--- src/rtl/simplerisc_pkg.sv ---
`default_nettype none
// +----------------------------------------------------------------------------+
// | Module : simplerisc_pkg                                                    |
// | Brief  : Shared SimpleRISC types: branch kinds, flag bits, ALU opcodes.    |
// | Rev    : 1.0                                                               |
// +----------------------------------------------------------------------------+
package simplerisc_pkg;

  localparam int XLEN   = 32;
  localparam int REG_AW = 4;
  localparam int RA_IDX = 15;

  localparam int FLAG_GT = 1;
  localparam int FLAG_EQ = 0;

  typedef enum logic [2:0] {
    BR_NONE = 3'd0,
    BR_B    = 3'd1,
    BR_BEQ  = 3'd2,
    BR_BGT  = 3'd3,
    BR_CALL = 3'd4,
    BR_RET  = 3'd5
  } br_type_e;

  // ALU opcodes, decoded upstream by the ALU
  localparam logic [3:0] C_ALU_ADD = 4'd0;
  localparam logic [3:0] C_ALU_SUB = 4'd1;
  localparam logic [3:0] C_ALU_MUL = 4'd2;
  localparam logic [3:0] C_ALU_DIV = 4'd3;
  localparam logic [3:0] C_ALU_MOD = 4'd4;
  localparam logic [3:0] C_ALU_CMP = 4'd5;
  localparam logic [3:0] C_ALU_AND = 4'd6;
  localparam logic [3:0] C_ALU_OR  = 4'd7;
  localparam logic [3:0] C_ALU_NOT = 4'd8;
  localparam logic [3:0] C_ALU_MOV = 4'd9;
  localparam logic [3:0] C_ALU_LSL = 4'd10;
  localparam logic [3:0] C_ALU_LSR = 4'd11;
  localparam logic [3:0] C_ALU_ASR = 4'd12;

  localparam logic [31:0] C_CNT_MAX = 32'hFFFF_FFFF;

  function automatic logic [31:0] sat_inc32(input logic [31:0] v);
    return (v == C_CNT_MAX) ? v : v + 32'd1;
  endfunction

endpackage
`default_nettype wire

--- src/rtl/branch_resolve.sv ---
`default_nettype none
// +----------------------------------------------------------------------------+
// | Module : branch_resolve                                                    |
// | Brief  : Combinational branch decision from branch kind and stored flags.  |
// | Rev    : 1.0                                                               |
// +----------------------------------------------------------------------------+
module branch_resolve #(
  parameter int XLEN = simplerisc_pkg::XLEN
) (
  input  logic [2:0]      br_type,
  input  logic [1:0]      flags,
  input  logic [XLEN-1:0] target,
  output logic            taken,
  output logic [XLEN-1:0] taken_pc
);
  import simplerisc_pkg::*;

  always_comb begin
    taken = 1'b0;
    case (br_type_e'(br_type))
      BR_B, BR_CALL, BR_RET: taken = 1'b1;
      BR_BEQ:                taken = flags[FLAG_EQ];
      BR_BGT:                taken = flags[FLAG_GT];
      default:               taken = 1'b0;
    endcase
  end

  assign taken_pc = target;

endmodule
`default_nettype wire

--- src/rtl/ex_ma_stage.sv ---
`default_nettype none
// +----------------------------------------------------------------------------+
// | Module : ex_ma_stage                                                       |
// | Brief  : EX->MA pipeline latch, flags register and branch redirect.        |
// |          Optional perf counters when EX_MA_PERF_CNT_EN is defined.         |
// | Rev    : 1.0                                                               |
// +----------------------------------------------------------------------------+
module ex_ma_stage #(
  parameter int XLEN   = simplerisc_pkg::XLEN,
  parameter int REG_AW = simplerisc_pkg::REG_AW,
  parameter int RA_IDX = simplerisc_pkg::RA_IDX
) (
  input  logic              clk,
  input  logic              rst_n,
  input  logic              in_valid,
  output logic              in_ready,
  input  logic [XLEN-1:0]   in_pc,
  input  logic [XLEN-1:0]   in_alu_result,
  input  logic [1:0]        in_alu_flags,
  input  logic              in_is_cmp,
  input  logic [2:0]        in_br_type,
  input  logic [XLEN-1:0]   in_br_target,
  input  logic [XLEN-1:0]   in_st_data,
  input  logic [REG_AW-1:0] in_rd,
  input  logic              in_is_ld,
  input  logic              in_is_st,
  input  logic              in_is_wb,
  input  logic              flush,
  output logic              out_valid,
  input  logic              out_ready,
  output logic [XLEN-1:0]   out_pc,
  output logic [XLEN-1:0]   out_result,
  output logic [XLEN-1:0]   out_st_data,
  output logic [REG_AW-1:0] out_rd,
  output logic              out_is_ld,
  output logic              out_is_st,
  output logic              out_is_wb,
  output logic [1:0]        flags_q,
  output logic              br_taken,
  output logic [XLEN-1:0]   br_pc
`ifdef EX_MA_PERF_CNT_EN
  ,
  output logic [31:0]       perf_br_taken,
  output logic [31:0]       perf_stall,
  output logic [31:0]       perf_flush
`endif
);
  import simplerisc_pkg::*;

  localparam logic [XLEN-1:0]   C_PC_STEP = XLEN'(4);
  localparam logic [REG_AW-1:0] C_RA      = REG_AW'(RA_IDX);

  logic              r_valid;
  logic [XLEN-1:0]   r_pc;
  logic [XLEN-1:0]   r_result;
  logic [XLEN-1:0]   r_st_data;
  logic [REG_AW-1:0] r_rd;
  logic              r_is_ld;
  logic              r_is_st;
  logic              r_is_wb;
  logic [1:0]        r_flags;
  logic              r_br_taken;
  logic [XLEN-1:0]   r_br_pc;

  logic              w_accept;
  logic              w_is_call;
  logic              w_taken;
  logic [XLEN-1:0]   w_target;

  assign in_ready  = !flush && (!r_valid || out_ready);
  assign w_accept  = in_valid && in_ready;
  assign w_is_call = (in_br_type == BR_CALL);

  // Resolves against the flags held before this edge, so a cmp immediately
  // ahead of a conditional branch is already visible in r_flags.
  branch_resolve #(
    .XLEN (XLEN)
  ) u_branch_resolve (
    .br_type  (in_br_type),
    .flags    (r_flags),
    .target   (in_br_target),
    .taken    (w_taken),
    .taken_pc (w_target)
  );

  always_ff @(posedge clk or negedge rst_n) begin
    if (!rst_n) begin
      r_valid    <= 1'b0;
      r_pc       <= '0;
      r_result   <= '0;
      r_st_data  <= '0;
      r_rd       <= '0;
      r_is_ld    <= 1'b0;
      r_is_st    <= 1'b0;
      r_is_wb    <= 1'b0;
      r_flags    <= '0;
      r_br_taken <= 1'b0;
      r_br_pc    <= '0;
    end else begin
      if (flush) begin
        r_valid <= 1'b0;
      end else if (w_accept) begin
        r_valid <= 1'b1;
      end else if (out_ready) begin
        r_valid <= 1'b0;
      end

      if (w_accept) begin
        r_pc      <= in_pc;
        r_st_data <= in_st_data;
        r_is_ld   <= in_is_ld;
        r_is_st   <= in_is_st;
        // call links pc+4 into the return-address register
        r_result  <= w_is_call ? (in_pc + C_PC_STEP) : in_alu_result;
        r_rd      <= w_is_call ? C_RA : in_rd;
        r_is_wb   <= w_is_call ? 1'b1 : in_is_wb;
      end

      if (w_accept && in_is_cmp) begin
        r_flags <= in_alu_flags;
      end

      r_br_taken <= w_accept && w_taken;
      if (w_accept && w_taken) begin
        r_br_pc <= w_target;
      end
    end
  end

  assign out_valid   = r_valid;
  assign out_pc      = r_pc;
  assign out_result  = r_result;
  assign out_st_data = r_st_data;
  assign out_rd      = r_rd;
  assign out_is_ld   = r_is_ld;
  assign out_is_st   = r_is_st;
  assign out_is_wb   = r_is_wb;
  assign flags_q     = r_flags;
  assign br_taken    = r_br_taken;
  assign br_pc       = r_br_pc;

`ifdef EX_MA_PERF_CNT_EN
  logic [31:0] r_perf_br;
  logic [31:0] r_perf_stall;
  logic [31:0] r_perf_flush;

  always_ff @(posedge clk or negedge rst_n) begin
    if (!rst_n) begin
      r_perf_br    <= '0;
      r_perf_stall <= '0;
      r_perf_flush <= '0;
    end else begin
      if (r_br_taken) begin
        r_perf_br <= sat_inc32(r_perf_br);
      end
      if (r_valid && !out_ready) begin
        r_perf_stall <= sat_inc32(r_perf_stall);
      end
      if (flush) begin
        r_perf_flush <= sat_inc32(r_perf_flush);
      end
    end
  end

  assign perf_br_taken = r_perf_br;
  assign perf_stall    = r_perf_stall;
  assign perf_flush    = r_perf_flush;
`endif

endmodule
`default_nettype wire

--- config.mk ---
export PLATFORM = ihp-sg13g2
export DESIGN_NAME = ex_ma_stage
export DESIGN_NICKNAME = d
export VERILOG_FILES = /design/src/rtl/simplerisc_pkg.sv /design/src/rtl/branch_resolve.sv /design/src/rtl/ex_ma_stage.sv
export SDC_FILE = /design/constraint.sdc
export NUM_CORES = 1
export LEC_CHECK = 0
export BUFFER_PORTS_ARGS = -buffer_cell sg13g2_buf_4
export CAP_MARGIN = 20
export CORE_MARGIN = 20
export CORE_UTILIZATION = 48
export DETAILED_ROUTE_END_ITERATION = 6
export HOLD_SLACK_MARGIN = 0.06
export PLACE_DENSITY = 0.91
export RECOVER_POWER = 25
export SLEW_MARGIN = 0
export SYNTH_ARGS = -nofsm -noshare
export SYNTH_HDL_FRONTEND = slang
export SYNTH_SLANG_ARGS = --single-unit
--- constraint.sdc ---
create_clock -name clk -period 1.6 [get_ports clk]
set_input_delay 0.24 -clock clk [delete_from_list [all_inputs] [get_ports clk]]
set_output_delay 0.24 -clock clk [all_outputs]
set_load 0.005 [all_outputs]
## Word level (Yosys, flattened, before mapping)

Index checks and enable logic that the tools add are counted.

| word-level totals | value |
|---|---|
| register bits | 139 |
| output and inout port bits | 140 |
| word-level logic and storage cells | 33 |

| operators by class | value |
|---|---|
| add/sub/neg operators | 1 |
| equal/unequal tests | 5 |
| multiplexer cells | 7 |
| reductions and logical operators | 9 |

Operator list:

| operator | count |
|---|---|
| $add A32 B3 Y32 const B | 1 |
| $mux W32 | 1 |
| $eq A3 B2 Y1 const B | 2 |
| $eq A3 B3 Y1 const B | 2 |
| $logic_and A1 B1 Y1 | 4 |
| $mux W1 | 4 |
| $mux W4 | 1 |
| $eq A3 B1 Y1 const B | 1 |
| $pmux W1 S3 | 1 |
| $reduce_bool A3 Y1 | 1 |
| $reduce_or A3 Y1 | 1 |
| $logic_not A1 Y1 | 2 |
| $logic_or A1 B1 Y1 | 1 |

## Logic depth before layout (Yosys ltp)

Gate-level depths: netlist of the first run.

| depth | value |
|---|---|
| depth after elaboration | 6 |
| gate-level depth with buffers | 7 |
| mapped depth without buffers | 5 |

## Cells and area by module

From an unflattened synthesis of the first run, not the netlist that was laid out.

| second synthesis, totals | value |
|---|---|
| cells, all modules | 542 |
| area total of the unflattened synthesis | 11,532.3 sq um |

Modules (own cells, without submodules):

| module | times used | cells an instance | area each (sq um) |
|---|---|---|---|
| ex_ma_stage | 1 | 505 | 11,252.9 |
| branch_resolve | 1 | 37 | 279.4 |

## Worst setup path after synthesis of the first run

No wires, ideal clock.

| path | value |
|---|---|
| path type | input to register |
| start | in in_pc[11] |
| end | reg r_result[23], in the netlist out_result[23] |
| setup time | 0.129 ns |
| arrival | 1.115 ns |
| path slack | 0.356 ns |
| cell stages on the path | 7 |
| buffers on the path | 2 |
| cells stage by stage | buf_8 nand4_1 nor3_2 buf_8 nand4_1 xor2_1 o21ai_1 |

| on the way | value |
|---|---|
| cells in the longest elaborated chain, start to end | 2 |

Ends and longest elaborated chain:

| what | line | RTL |
|---|---|---|
| from (decl) | ex_ma_stage.sv:17 | `input logic [XLEN-1:0] in_pc,` |
| $add A32 B3 Y32 | ex_ma_stage.sv:114 | `r_result <= w_is_call ? (in_pc + C_PC_STEP) : in_alu_result;` |
| $mux W32 | ex_ma_stage.sv:114 |  |
| to (signal assigned) | ex_ma_stage.sv:114 |  |
| to (decl) | ex_ma_stage.sv:55 | `logic [XLEN-1:0] r_result;` |

Every way passes these cells.
A chain may end at the register's enable or synchronous reset.

## Worst setup path after layout of the first run

| path | value |
|---|---|
| start | in flush |
| end | reg r_st_data[27], in the netlist out_st_data[27] |

| on the way | value |
|---|---|
| cells in the longest elaborated chain, start to end | 3 |

Ends and longest elaborated chain:

| what | line | RTL |
|---|---|---|
| from (decl) | ex_ma_stage.sv:28 | `input logic flush,` |
| $logic_not A1 Y1 | ex_ma_stage.sv:70 | `assign in_ready = !flush && (!r_valid \|\| out_ready);` |
| $logic_and A1 B1 Y1 | ex_ma_stage.sv:70 |  |
| $logic_and A1 B1 Y1 | ex_ma_stage.sv:71 | `assign w_accept = in_valid && in_ready;` |
| to (signal assigned) | ex_ma_stage.sv:110 | `r_st_data <= in_st_data;` |
| to (decl) | ex_ma_stage.sv:56 | `logic [XLEN-1:0] r_st_data;` |

Every way passes these cells.

==> flow_summary.json, run 1 <==
{
  "status": "finished with violations",
  "violations": "fanout limit",
  "grt_max_degree": 17,
  "cts_tree": "built",
  "dr.pass1.iters": 4,
  "cp_num_buf_inv": 4,
  "clk_latency_ns": 0.37,
  "power.leakage_nw": 498,
  "clkTransAtPathRegs_ns": 0.03,
  "p_int_w": 0.00965,
  "placed_area_mm2": 0.0156,
  "p_sw_frac": 0.195,
  "n_tap_cell": 0,
  "tightest_slew_ns": 0.304,
  "clk_path_buf_depth": 3,
  "synth_top_area_share": 0.603,
  "routedWlPerCell_um": 39.2,
  "path_cells": "dlygate4sd3_1 > buf_4 > nor3_1 > buf_1 > buf_1 > mux2_1",
  "fp.dieH_um": 193,
  "cts_sinks": 139,
  "critical_path_class": "in2reg",
  "cap_violations": 0,
  "worst_setup_path_start_kind": "input pin",
  "powerDensity_mw_per_mm2": 664,
  "power_switching_w": 0.00234,
  "synth-main-ff-cell": "dfrbpq_1",
  "hold_slack_ns": 0.0668,
  "final_area_mm2": 0.0180,
  "io_buffer_count": 285,
  "cts_resized": 0,
  "wl_metal2_um": 19100,
  "synth_area_mm2": 0.0113,
  "hold_viol_final": 0,
  "final_net_count": 1079,
  "yosysMostFrequentCell": "dfrbpq_1",
  "syn_to_final_growth_pct": 59.8,
  "metal3_length_um": 16800,
  "max_freq_ghz": 0.648,
  "gp_congestion": 0.615,
  "hold_path_depth": 2,
  "ir_drop_uv": 9390,
  "htreeDepth": 5,
  "ys_ff_latch": 139,
  "p_clk_frac": 0.362,
  "worstReg2RegEnd": "out_st_data[27]",
  "vias": 5817,
  "drtAntennaViolNets": 0,
  "grt_pass1_wl_um": 50700,
  "skew_ns": 0.0107,
  "diodes": 0,
  "ys_top_cells_by_count": "dfrbpq_1 (139), mux2_1 (101), o21ai_1 (54)",
  "crit_path_start": "flush",
  "die_x_um": 193,
  "worst_slack_ns": 0.0575,
  "ioPinCount": 286,
  "r2r_cells": 5,
  "yosysTopAreaCell": "dfrbpq_1",
  "r2r_slack_ns": 0.06,
  "synth_cells": 508,
  "cts-root-buf": "buf_8",
  "start_util": 0.500,
  "seq_area_mm2": 0.00681,
  "drc": 0,
  "crit_end": "out_st_data[27]",
  "ys_types": 29,
  "r2r_start": "out_valid",
  "arrival_ns": 1.79,
  "setup_viol": 0,
  "crit_required_ns": 1.85,
  "wl_um": 37000,
  "post-place-ws_ns": 0.0714,
  "viasPerCell": 6.18,
  "cpMaxStageDelayCell": "dlygate4sd3_1",
  "die_area_mm2": 0.0374,
  "wl_metal4_um": 1060,
  "fin_crit_ns": 1.54,
  "numCtsBuffers": 49,
  "p_total_w": 0.0120,
  "max_stage_delay_ns": 0.37,
  "grt_pass1_vias": 6040,
  "finalCritPeriodShare": 0.964,
  "ys_seq_area_frac": 0.603,
  "drv_fanout": 1,
  "slew_violations": 0,
  "dp_hpwl_um": 25900,
  "min_path_type": "in2reg",
  "syn_area_per_cell_um2": 22.2,
  "nFillCells": 751,
  "critPathMaxFanout": 8,
  "crit_cells": 6,
  "track_usage": 0.125,
  "crit_top_cell": "buf_1",
  "slew_headroom": 0.879,
  "setup-tns-final_ns": 0,
  "yosysWarnings": 1,
  "combPwrFrac": 0.155,
  "antenna_found_initial": 0,
  "layout-drive-gt1-share": 0.368,
  "rows": 39,
  "gr-total-overflow": 0,
  "crit_family": "buffers and inverters",
  "ys_top_cells_by_area": "dfrbpq_1 (60%), mux2_1 (16%), o21ai_1 (4.3%)",
  "synth_nets": 654,
  "crit_path_end_kind": "flip-flop",
  "p_seq_frac": 0.483,
  "multi_input_area_mm2": 0.00404,
  "drt_first_iter_violations": 473,
  "coreArea_mm2": 0.0226
}
## power by group through the flow
stage | combinational, W | clock, W | sequential, W
6_report | 0.00186 | 0.00434 | 0.00579
4_1_cts | 0.00182 | 0.00428 | 0.00576
3_5_place_dp | 0.00171 | 0 | 0.00577
2_1_floorplan | 0.000478 | 0 | 0.00570
5_1_grt | 0.00196 | 0.00452 | 0.00582
3_3_place_gp | 0.00167 | 0 | 0.00574
## cells in the final DEF, fill, tap and decap left out
master	count
buf_2	8
nor3_2	2
mux2_2	1
mux2_1	101
xor2_1	11
a21o_1	13
nor4_2	3
dlygate4sd3_1	54
nor2_1	11
dfrbpq_1	139
nand3b_1	1
and3_1	10
nand4_1	10
and4_1	5
nor2b_1	2
o21ai_1	54
a22oi_1	1
a21oi_1	27
buf_16	16
nand3_1	19
or4_1	1
nor3_1	3
buf_1	68
nand2_1	27
or3_1	2
and2_1	2
nor4_1	4
buf_4	284
buf_8	33
xnor2_1	7
inv_1	23
## registers in the layout, summed over array words and instances (netlist names)
register and count:
br_pc 32, flags_q 2, out_is_st 1, out_pc 32, out_is_ld 1, out_is_wb 1, out_valid 1, br_taken 1
out_result 32, out_rd 4, out_st_data 32
## timing repair
item,CTS,global route
setup buffers,0,0
hold buffers,43,11
hold endpoints to repair,43,11
## metal layers
| metal | global-route usage | share of wire |
|---|---|---|
| Metal2 | 0.306 | 0.52 |
| Metal3 | 0.201 | 0.45 |
| Metal4 | 0.00613 | 0.029 |
| Metal5 | 0 | 0.00046 |
## cells by family after synthesis
logic type | synth area share
DFF | 0.603
muxes | 0.164
and+or+nand+nor | 0.0898
AOI/OAI and AO/OA | 0.0806
buffers and inverters | 0.0395
xor gates and xnor gates | 0.0231
## cell type report
class | count | share of cell area
Sequential cell | 139 | 0.377
Timing Repair Buffer | 414 | 0.309
Multi-Input combinational cell | 317 | 0.224
Clock buffer | 49 | 0.0833
Inverter | 12 | 0.00362
Clock inverter | 11 | 0.00332
## worst min-delay path by stage
stage | start | endpoint
floorplan | out_result[3] | out_result[3]
global placement | out_result[18] | out_result[18]
detailed placement | out_result[18] | out_result[18]
CTS | in_br_target[16] | br_pc[16]
global route | in_br_target[28] | br_pc[28]
finish | in_br_target[28] | br_pc[28]
## metrics by stage
step                utilization  instances
CTS                       0.792        931
finish                    0.800        942
global placement          0.692        828
floorplan                     -        508
global route              0.800        942
detailed placement        0.692        828
Note: power is estimated with default switching activity, not from simulation.
==> run 2: changes to the inputs <==
--- a/config.mk
+++ b/config.mk
@@ -5,13 +5,14 @@
 export SDC_FILE = /design/constraint.sdc
 export NUM_CORES = 1
 export LEC_CHECK = 0
+export ABC_AREA = 1
 export BUFFER_PORTS_ARGS = -buffer_cell sg13g2_buf_4
 export CAP_MARGIN = 20
 export CORE_MARGIN = 20
 export CORE_UTILIZATION = 48
 export DETAILED_ROUTE_END_ITERATION = 6
 export HOLD_SLACK_MARGIN = 0.06
-export PLACE_DENSITY = 0.91
+export PLACE_DENSITY = 0.92
 export RECOVER_POWER = 25
 export SLEW_MARGIN = 0
 export SYNTH_ARGS = -nofsm -noshare
==> run 2 against run 1 <==
Effect of this change:
- the flow finishes with violations (fanout limit, setup timing)
- area after synthesis decreased by 3.1%
- sequential power is 0.7% lower
- routed wire length grew 0.48%
- cell count up 10%
- fmax is 24% lower
- largest power group unchanged
==> flow_summary.json, run 2 <==
{
  "slew_violations": 0,
  "powerDensity_mw_per_mm2": 649,
  "metal3_length_um": 15000,
  "tightest_slew_ns": 0.284,
  "vias": 6101,
  "r2r_slack_ns": 0.22,
  "wl_metal4_um": 2030,
  "max_stage_delay_ns": 0.20,
  "path_cells": "buf_4 > inv_4 > nor3_2 > nand4_1 > nor3_2 > nand4_1 > buf_2 > nor3_2 > nand4_1 > nor3_2 > nand4_1 > nor3_2 > nand3_1 > buf_4 > nor3_2 > nand2_1 > nand2_1 > nand3_1 > nand2_1 > nand2_2",
  "hold_path_depth": 2,
  "violations": "fanout limit, setup timing",
  "worst_setup_path_start_kind": "input pin",
  "die_area_mm2": 0.0365,
  "diodes": 0,
  "drv_fanout": 1,
  "cap_violations": 0,
  "crit_family": "simple AND/OR/NAND/NOR gates",
  "antenna_found_initial": 0,
  "crit_required_ns": 1.85,
  "ioPinCount": 286,
  "min_path_type": "in2reg",
  "max_freq_ghz": 0.492,
  "ys_ff_latch": 139,
  "power.leakage_nw": 464,
  "clkTransAtPathRegs_ns": 0.03,
  "htreeDepth": 5,
  "dr.pass1.iters": 6,
  "skew_ns": 0.0103,
  "yosysWarnings": 1,
  "drc": 0,
  "gr-total-overflow": 0,
  "synth_nets": 683,
  "fin_crit_ns": 2.03,
  "routedWlPerCell_um": 35.7,
  "coreArea_mm2": 0.0222,
  "arrival_ns": 2.29,
  "crit_top_cell": "nor3_2",
  "synth_compound_area_frac": 0.0956,
  "clk_latency_ns": 0.37,
  "crit_path_end_kind": "flip-flop",
  "syn_area_per_cell_um2": 20.4,
  "r2r_cells": 7,
  "finalCritPeriodShare": 1.27,
  "wl_metal2_um": 20000,
  "gp_congestion": 0.601,
  "ys_top_cells_by_area": "dfrbpq_1 (62%), mux2_1 (13%), o21ai_1 (5.2%)",
  "cp_num_buf_inv": 4,
  "drt_first_iter_violations": 424,
  "synth_comb_area_leader": "multiplexers",
  "final_net_count": 1176,
  "cts_sinks": 139,
  "post-place-ws_ns": -0.861,
  "yosysTopAreaCell": "dfrbpq_1",
  "ir_drop_uv": 4990,
  "final_common_cell": "buf_4",
  "layout-drive-gt1-share": 0.355,
  "viasPerCell": 5.87,
  "grt_max_degree": 17,
  "dp_hpwl_um": 24500,
  "hold_viol_final": 0,
  "crit_cells": 20,
  "synth_area_mm2": 0.0109,
  "placed_area_mm2": 0.0156,
  "fp.dieH_um": 191,
  "grt_pass1_vias": 6083,
  "cpMaxStageDelayCell": "nand4_1",
  "grt_pass1_wl_um": 50600,
  "worst_slack_ns": -0.432,
  "n_tap_cell": 0,
  "synth_top_area_share": 0.622,
  "maxUsedRoutingLayer": "Metal5",
  "muxShareOfSynthArea": 0.131,
  "ys_top_cells_by_count": "dfrbpq_1 (139), mux2_1 (78), o21ai_1 (63)",
  "synth-xor-area-share": 0.0106,
  "p_total_w": 0.0120,
  "synth_simple_gate_area_frac": 0.0851,
  "start_util": 0.492,
  "track_usage": 0.128,
  "syn_to_final_growth_pct": 68.5,
  "clk_path_buf_depth": 3,
  "synth-main-ff-cell": "dfrbpq_1",
  "setup_viol": 11,
  "wl_um": 37100,
  "io_buffer_count": 285,
  "setup-tns-final_ns": -2.64,
  "drtAntennaViolNets": 0,
  "numCtsBuffers": 49,
  "final_area_mm2": 0.0184,
  "slew_headroom": 0.887,
  "yosysMostFrequentCell": "dfrbpq_1",
  "die_x_um": 191,
  "cts-root-buf": "buf_8",
  "ys_types": 23,
  "synth_cells": 537,
  "rows": 39,
  "critPathMaxFanout": 4,
  "cts_tree": "built",
  "rsz0062_at_grt": "yes",
  "status": "finished with violations",
  "critical_path_class": "in2reg",
  "mostFrequentLayoutCells": "buf_4 (284), dfrbpq_1 (139), buf_1 (111)",
  "ys_seq_area_frac": 0.622
}
## run 2: cell count changes in the layout (fill, tap and decap cells not counted), moves of 10 or more
cell	before	now
nand2_1	27	54
a21o_1	13	1
mux2_1	101	78
buf_1	68	111
inv_1	23	67
and3_1	10	0
xor2_1	11	0
## run 2: per-stage QoR
stage               utilization  hold slack, ns  instances
floorplan                     -           0.275        537
global placement          0.702           0.281        897
detailed placement        0.702           0.284        897
CTS                       0.823          0.0601       1039
global route              0.830          0.0504       1039
finish                    0.830          0.0765       1039
## run 2: path summary, 6_finish.rpt
kind / start / endpoint
max in group asynchronous: rst_n / br_pc[18]
min in group asynchronous: rst_n / out_st_data[0]
worst max register to register: out_valid / out_st_data[9]
worst max-delay path: in_pc[5] / out_result[31]
worst min register to register: out_result[28] / out_result[28]
worst min-delay path: in_st_data[25] / out_st_data[25]
## run 2: metal layers
layer | global-route usage | up-vias
Metal5 | 0 | -
Metal4 | 0.00902 | 6
Metal3 | 0.183 | 262
Metal2 | 0.338 | 2905
Metal1 | - | 2928
## run 2: power breakdown
group / internal (W) / switching, W / total [W]
sequential: 0.00546 / 0.000291 / 0.00575
clock: 0.00298 / 0.00137 / 0.00435
combinational: 0.00116 / 0.000693 / 0.00186
total: 0.00961 / 0.00235 / 0.0120
## run 2: logic make-up (layout without fill, tap and decap cells)
| family | count (synthesis) | after routing |
|---|---|---|
| multiplexers | 79 | 79 |
| AO/OA/AOI/OAI | 113 | 113 |
| flip-flops | 139 | 139 |
| AND/OR/NAND/NOR | 109 | 109 |
| XOR/XNOR | 8 | 8 |
| buffers and inverters | 89 | 591 |
## run 2: worst register-to-register path, delay by kind of cell (launching register included)
family / cells / stage delay [ns]
buffers and inverters: 4 / 0.68
muxes: 1 / 0.21
DFF: 1 / 0.19
AOI/OAI and AO/OA: 1 / 0.10
and+or+nand+nor: 1 / 0.07
## run 2: layout make-up
cell class / instances / area (um^2)
repair buffers: 471 / 6140
inverters: 60 / 341
multi-input cells: 309 / 3580
clock buffers: 49 / 1500
fillers: 687 / 3780
flip-flops and latches: 139 / 6810
clock inverters: 11 / 59.9
## run 2: repair_timing
| action | 4_1_cts | 5_1_grt |
|---|---|---|
| hold buffers | 46 | 17 |
| gates resized for setup | 22 | 1 |
| pin swaps | 8 | 4 |
| hold endpoints to repair | 45 | 17 |
| setup buffers | 37 | 6 |
| endpoints found under the setup margin | 11 | 17 |
==> run 3: changes to the inputs <==
--- a/config.mk
+++ b/config.mk
@@ -12,9 +12,10 @@
 export CORE_UTILIZATION = 48
 export DETAILED_ROUTE_END_ITERATION = 6
 export HOLD_SLACK_MARGIN = 0.06
-export PLACE_DENSITY = 0.92
+export PLACE_DENSITY = 0.91
 export RECOVER_POWER = 25
 export SLEW_MARGIN = 0
 export SYNTH_ARGS = -nofsm -noshare
 export SYNTH_HDL_FRONTEND = slang
+export SYNTH_HIERARCHICAL = 1
 export SYNTH_SLANG_ARGS = --single-unit
==> run 3 against run 2 <==
Effect of this change:
- the run still ends with fanout limit, setup timing unresolved
- flip-flop and latch count unchanged
- utilization is 0.24 points lower
- first-iteration DRC count is 59% higher
- cell area increased by 0.66%
- routed wire length increased by 14%
- total power is 1.0% higher
- synthesized cell count increased by 7.4%
- worst setup slack got worse by 0.26 ns
- critical path depth unchanged
- die area grew 1.9%
==> flow_summary.json, run 3 <==
{
  "setup-tns-final_ns": -6.52,
  "slew_headroom": 0.889,
  "synth_compound_area_frac": 0.0892,
  "min_to": "br_pc[21]",
  "synth_top_area_share": 0.608,
  "crit_required_ns": 1.81,
  "cts_tree": "built",
  "ys_top_cells_by_area": "dfrbpq_1 (61%), mux2_1 (13%), o21ai_1 (4.8%)",
  "worst_slack_ns": -0.692,
  "powerDensity_mw_per_mm2": 651,
  "critical_path_class": "in2reg",
  "io_buffer_count": 285,
  "dr.pass1.iters": 4,
  "numCtsBuffers": 49,
  "gp_congestion": 0.595,
  "skew_ns": 0.0167,
  "synth-xor-area-share": 0.00648,
  "htreeDepth": 5,
  "synth_simple_gate_area_frac": 0.0951,
  "start_util": 0.499,
  "ys_top_cells_by_count": "dfrbpq_1 (139), mux2_1 (78), nand2_1 (61)",
  "synth_cells": 577,
  "placed_area_mm2": 0.0157,
  "tightest_slew_ns": 0.279,
  "drv_fanout": 1,
  "synth-main-ff-cell": "dfrbpq_1",
  "hold_slack_ns": 0.0703,
  "ir_drop_uv": 7860,
  "synth_comb_area_leader": "multiplexers",
  "track_usage": 0.142,
  "final_net_count": 1191,
  "worstReg2RegEnd": "out_st_data[21]",
  "grt_pass1_vias": 6400,
  "drc": 0,
  "ioPinCount": 286,
  "die_x_um": 193,
  "cap_violations": 0,
  "yosysTopAreaCell": "dfrbpq_1",
  "ys_types": 25,
  "slew_violations": 0,
  "yosysMostFrequentCell": "dfrbpq_1",
  "crit_path_end_kind": "flip-flop",
  "routedWlPerCell_um": 40.1,
  "die_area_mm2": 0.0372,
  "min_path_type": "in2reg",
  "cts-root-buf": "buf_8",
  "hold_viol_final": 0,
  "final_common_cell": "buf_4",
  "fp.dieH_um": 193,
  "violations": "fanout limit, setup timing",
  "synth_nets": 723,
  "grt_pass1_wl_um": 56400,
  "fin_crit_ns": 2.29,
  "ys_seq_area_frac": 0.608,
  "critPathMaxFanout": 4,
  "coreArea_mm2": 0.0224,
  "n_tap_cell": 0,
  "synth_area_mm2": 0.0112,
  "rows": 39,
  "fin_util": 0.827,
  "layout-drive-gt1-share": 0.370,
  "syn_area_per_cell_um2": 19.4,
  "r2r_slack_ns": 0.14,
  "max_freq_ghz": 0.436,
  "drt_first_iter_violations": 676,
  "clk_path_buf_depth": 3,
  "arrival_ns": 2.51,
  "muxShareOfSynthArea": 0.126,
  "metal3_length_um": 17400,
  "wl_metal4_um": 3050,
  "min_from": "in_br_target[21]",
  "p_total_w": 0.0121,
  "final_area_mm2": 0.0186,
  "clkTransAtPathRegs_ns": 0.03,
  "viasPerCell": 6.24,
  "yosysWarnings": 4,
  "setup_viol": 16,
  "dp_hpwl_um": 25600,
  "wl_um": 42200,
  "r2r_start": "out_valid",
  "diodes": 0,
  "gr-total-overflow": 0,
  "cts_sinks": 139,
  "hold_path_depth": 2,
  "mostFrequentLayoutCells": "buf_4 (286), dfrbpq_1 (139), buf_1 (124)",
  "syn_to_final_growth_pct": 65.6,
  "r2r_cells": 7,
  "vias": 6573,
  "rsz0062_at_grt": "yes",
  "power.leakage_nw": 480,
  "grt_max_degree": 17,
  "wl_metal2_um": 21600,
  "antenna_found_initial": 0,
  "status": "finished with violations",
  "ys_ff_latch": 139,
  "worst_setup_path_start_kind": "input pin",
  "finalCritPeriodShare": 1.43,
  "drtAntennaViolNets": 0,
  "clk_latency_ns": 0.38
}
==> run 3: changes by cell type after synthesis, moves of 2 or more <==
cell | previous run | this run
nor2_1 | 14 | 20
nand3_1 | 12 | 14
a21oi_1 | 39 | 35
o21ai_1 | 63 | 59
nand2_1 | 54 | 61
nor3_1 | 9 | 11
buf_2 | 2 | 0
xnor2_1 | 8 | 5
buf_1 | 22 | 56
==> run 3: worst max-delay path: stages <==
cell and delay, ns:
buf_16 0.05, nand2_2 0.07, nor3_2 0.14, nand4_1 0.15
buf_2 0.13, nor3_2 0.13, nand4_1 0.16, buf_2 0.13
nor3_2 0.09, nand4_1 0.18, nor3_2 0.16, nand3_1 0.15
nor3_2 0.13, nand3_1 0.10, buf_4 0.11, buf_1 0.08
xnor2_1 0.10, a21oi_1 0.09, o21ai_1 0.06, o21ai_1 0.06
==> run 3: logic make-up after synthesis <==
family                 count (synthesis)
buffers and inverters                121
AO/OA/AOI/OAI                        107
XOR/XNOR                               5
flip-flops                           139
AND/OR/NAND/NOR                      127
multiplexers                          78
==> run 3: metal layers <==
metal / GRT usage / vias up / part of all wire
Metal4: 0.0166 / 16 / 0.072
Metal2: 0.370 / 3221 / 0.51
Metal1: - / 2965 / -
Metal5: 0.00200 / - / 0.0060
Metal3: 0.202 / 371 / 0.41
==> run 3: layout make-up <==
type,count,area (um^2)
Sequential cell,139,6810
Timing Repair Buffer,479,6190
Fill cell,657,3880
Multi-Input combinational cell,317,3640
Clock buffer,49,1500
Inverter,59,352
Clock inverter,11,59.9
==> run 3: how the worst max path moves through the flow <==
| stage | start | cells past startpoint | endpoint | slack (ns) |
|---|---|---|---|---|
| floorplan | in_pc[2] | 18 | out_result[31] | -0.68 |
| global placement | in_pc[2] | 20 | out_result[31] | -0.61 |
| detailed placement | in_pc[2] | 20 | out_result[31] | -0.67 |
| CTS | in_pc[2] | 20 | out_result[30] | -0.25 |
| global route | in_pc[2] | 21 | out_result[31] | -0.84 |
| finish | in_pc[2] | 20 | out_result[27] | -0.69 |
==> run 3: what timing repair did <==
item | CTS | global route
pin swaps | 8 | 19
setup buffers | 71 | 14
resized for setup | 24 | 18
endpoints found under the setup margin | 9 | 25
endpoints found under the hold margin | 35 | 10
hold buffers | 36 | 10
==> run 3: report_power, final <==
group	internal (W)	switching, W	total [W]
combinational	0.00116	0.000754	0.00191
sequential	0.00545	0.000306	0.00576
clock	0.00298	0.00143	0.00441
==> run 3: stage by stage <==
step,setup slack (ns),cells
after global routing,-0.837,1054
after floorplan,-0.677,577
final,-0.692,1054
after CTS,-0.252,1070
after detailed placement,-0.668,905
after global placement,-0.606,905
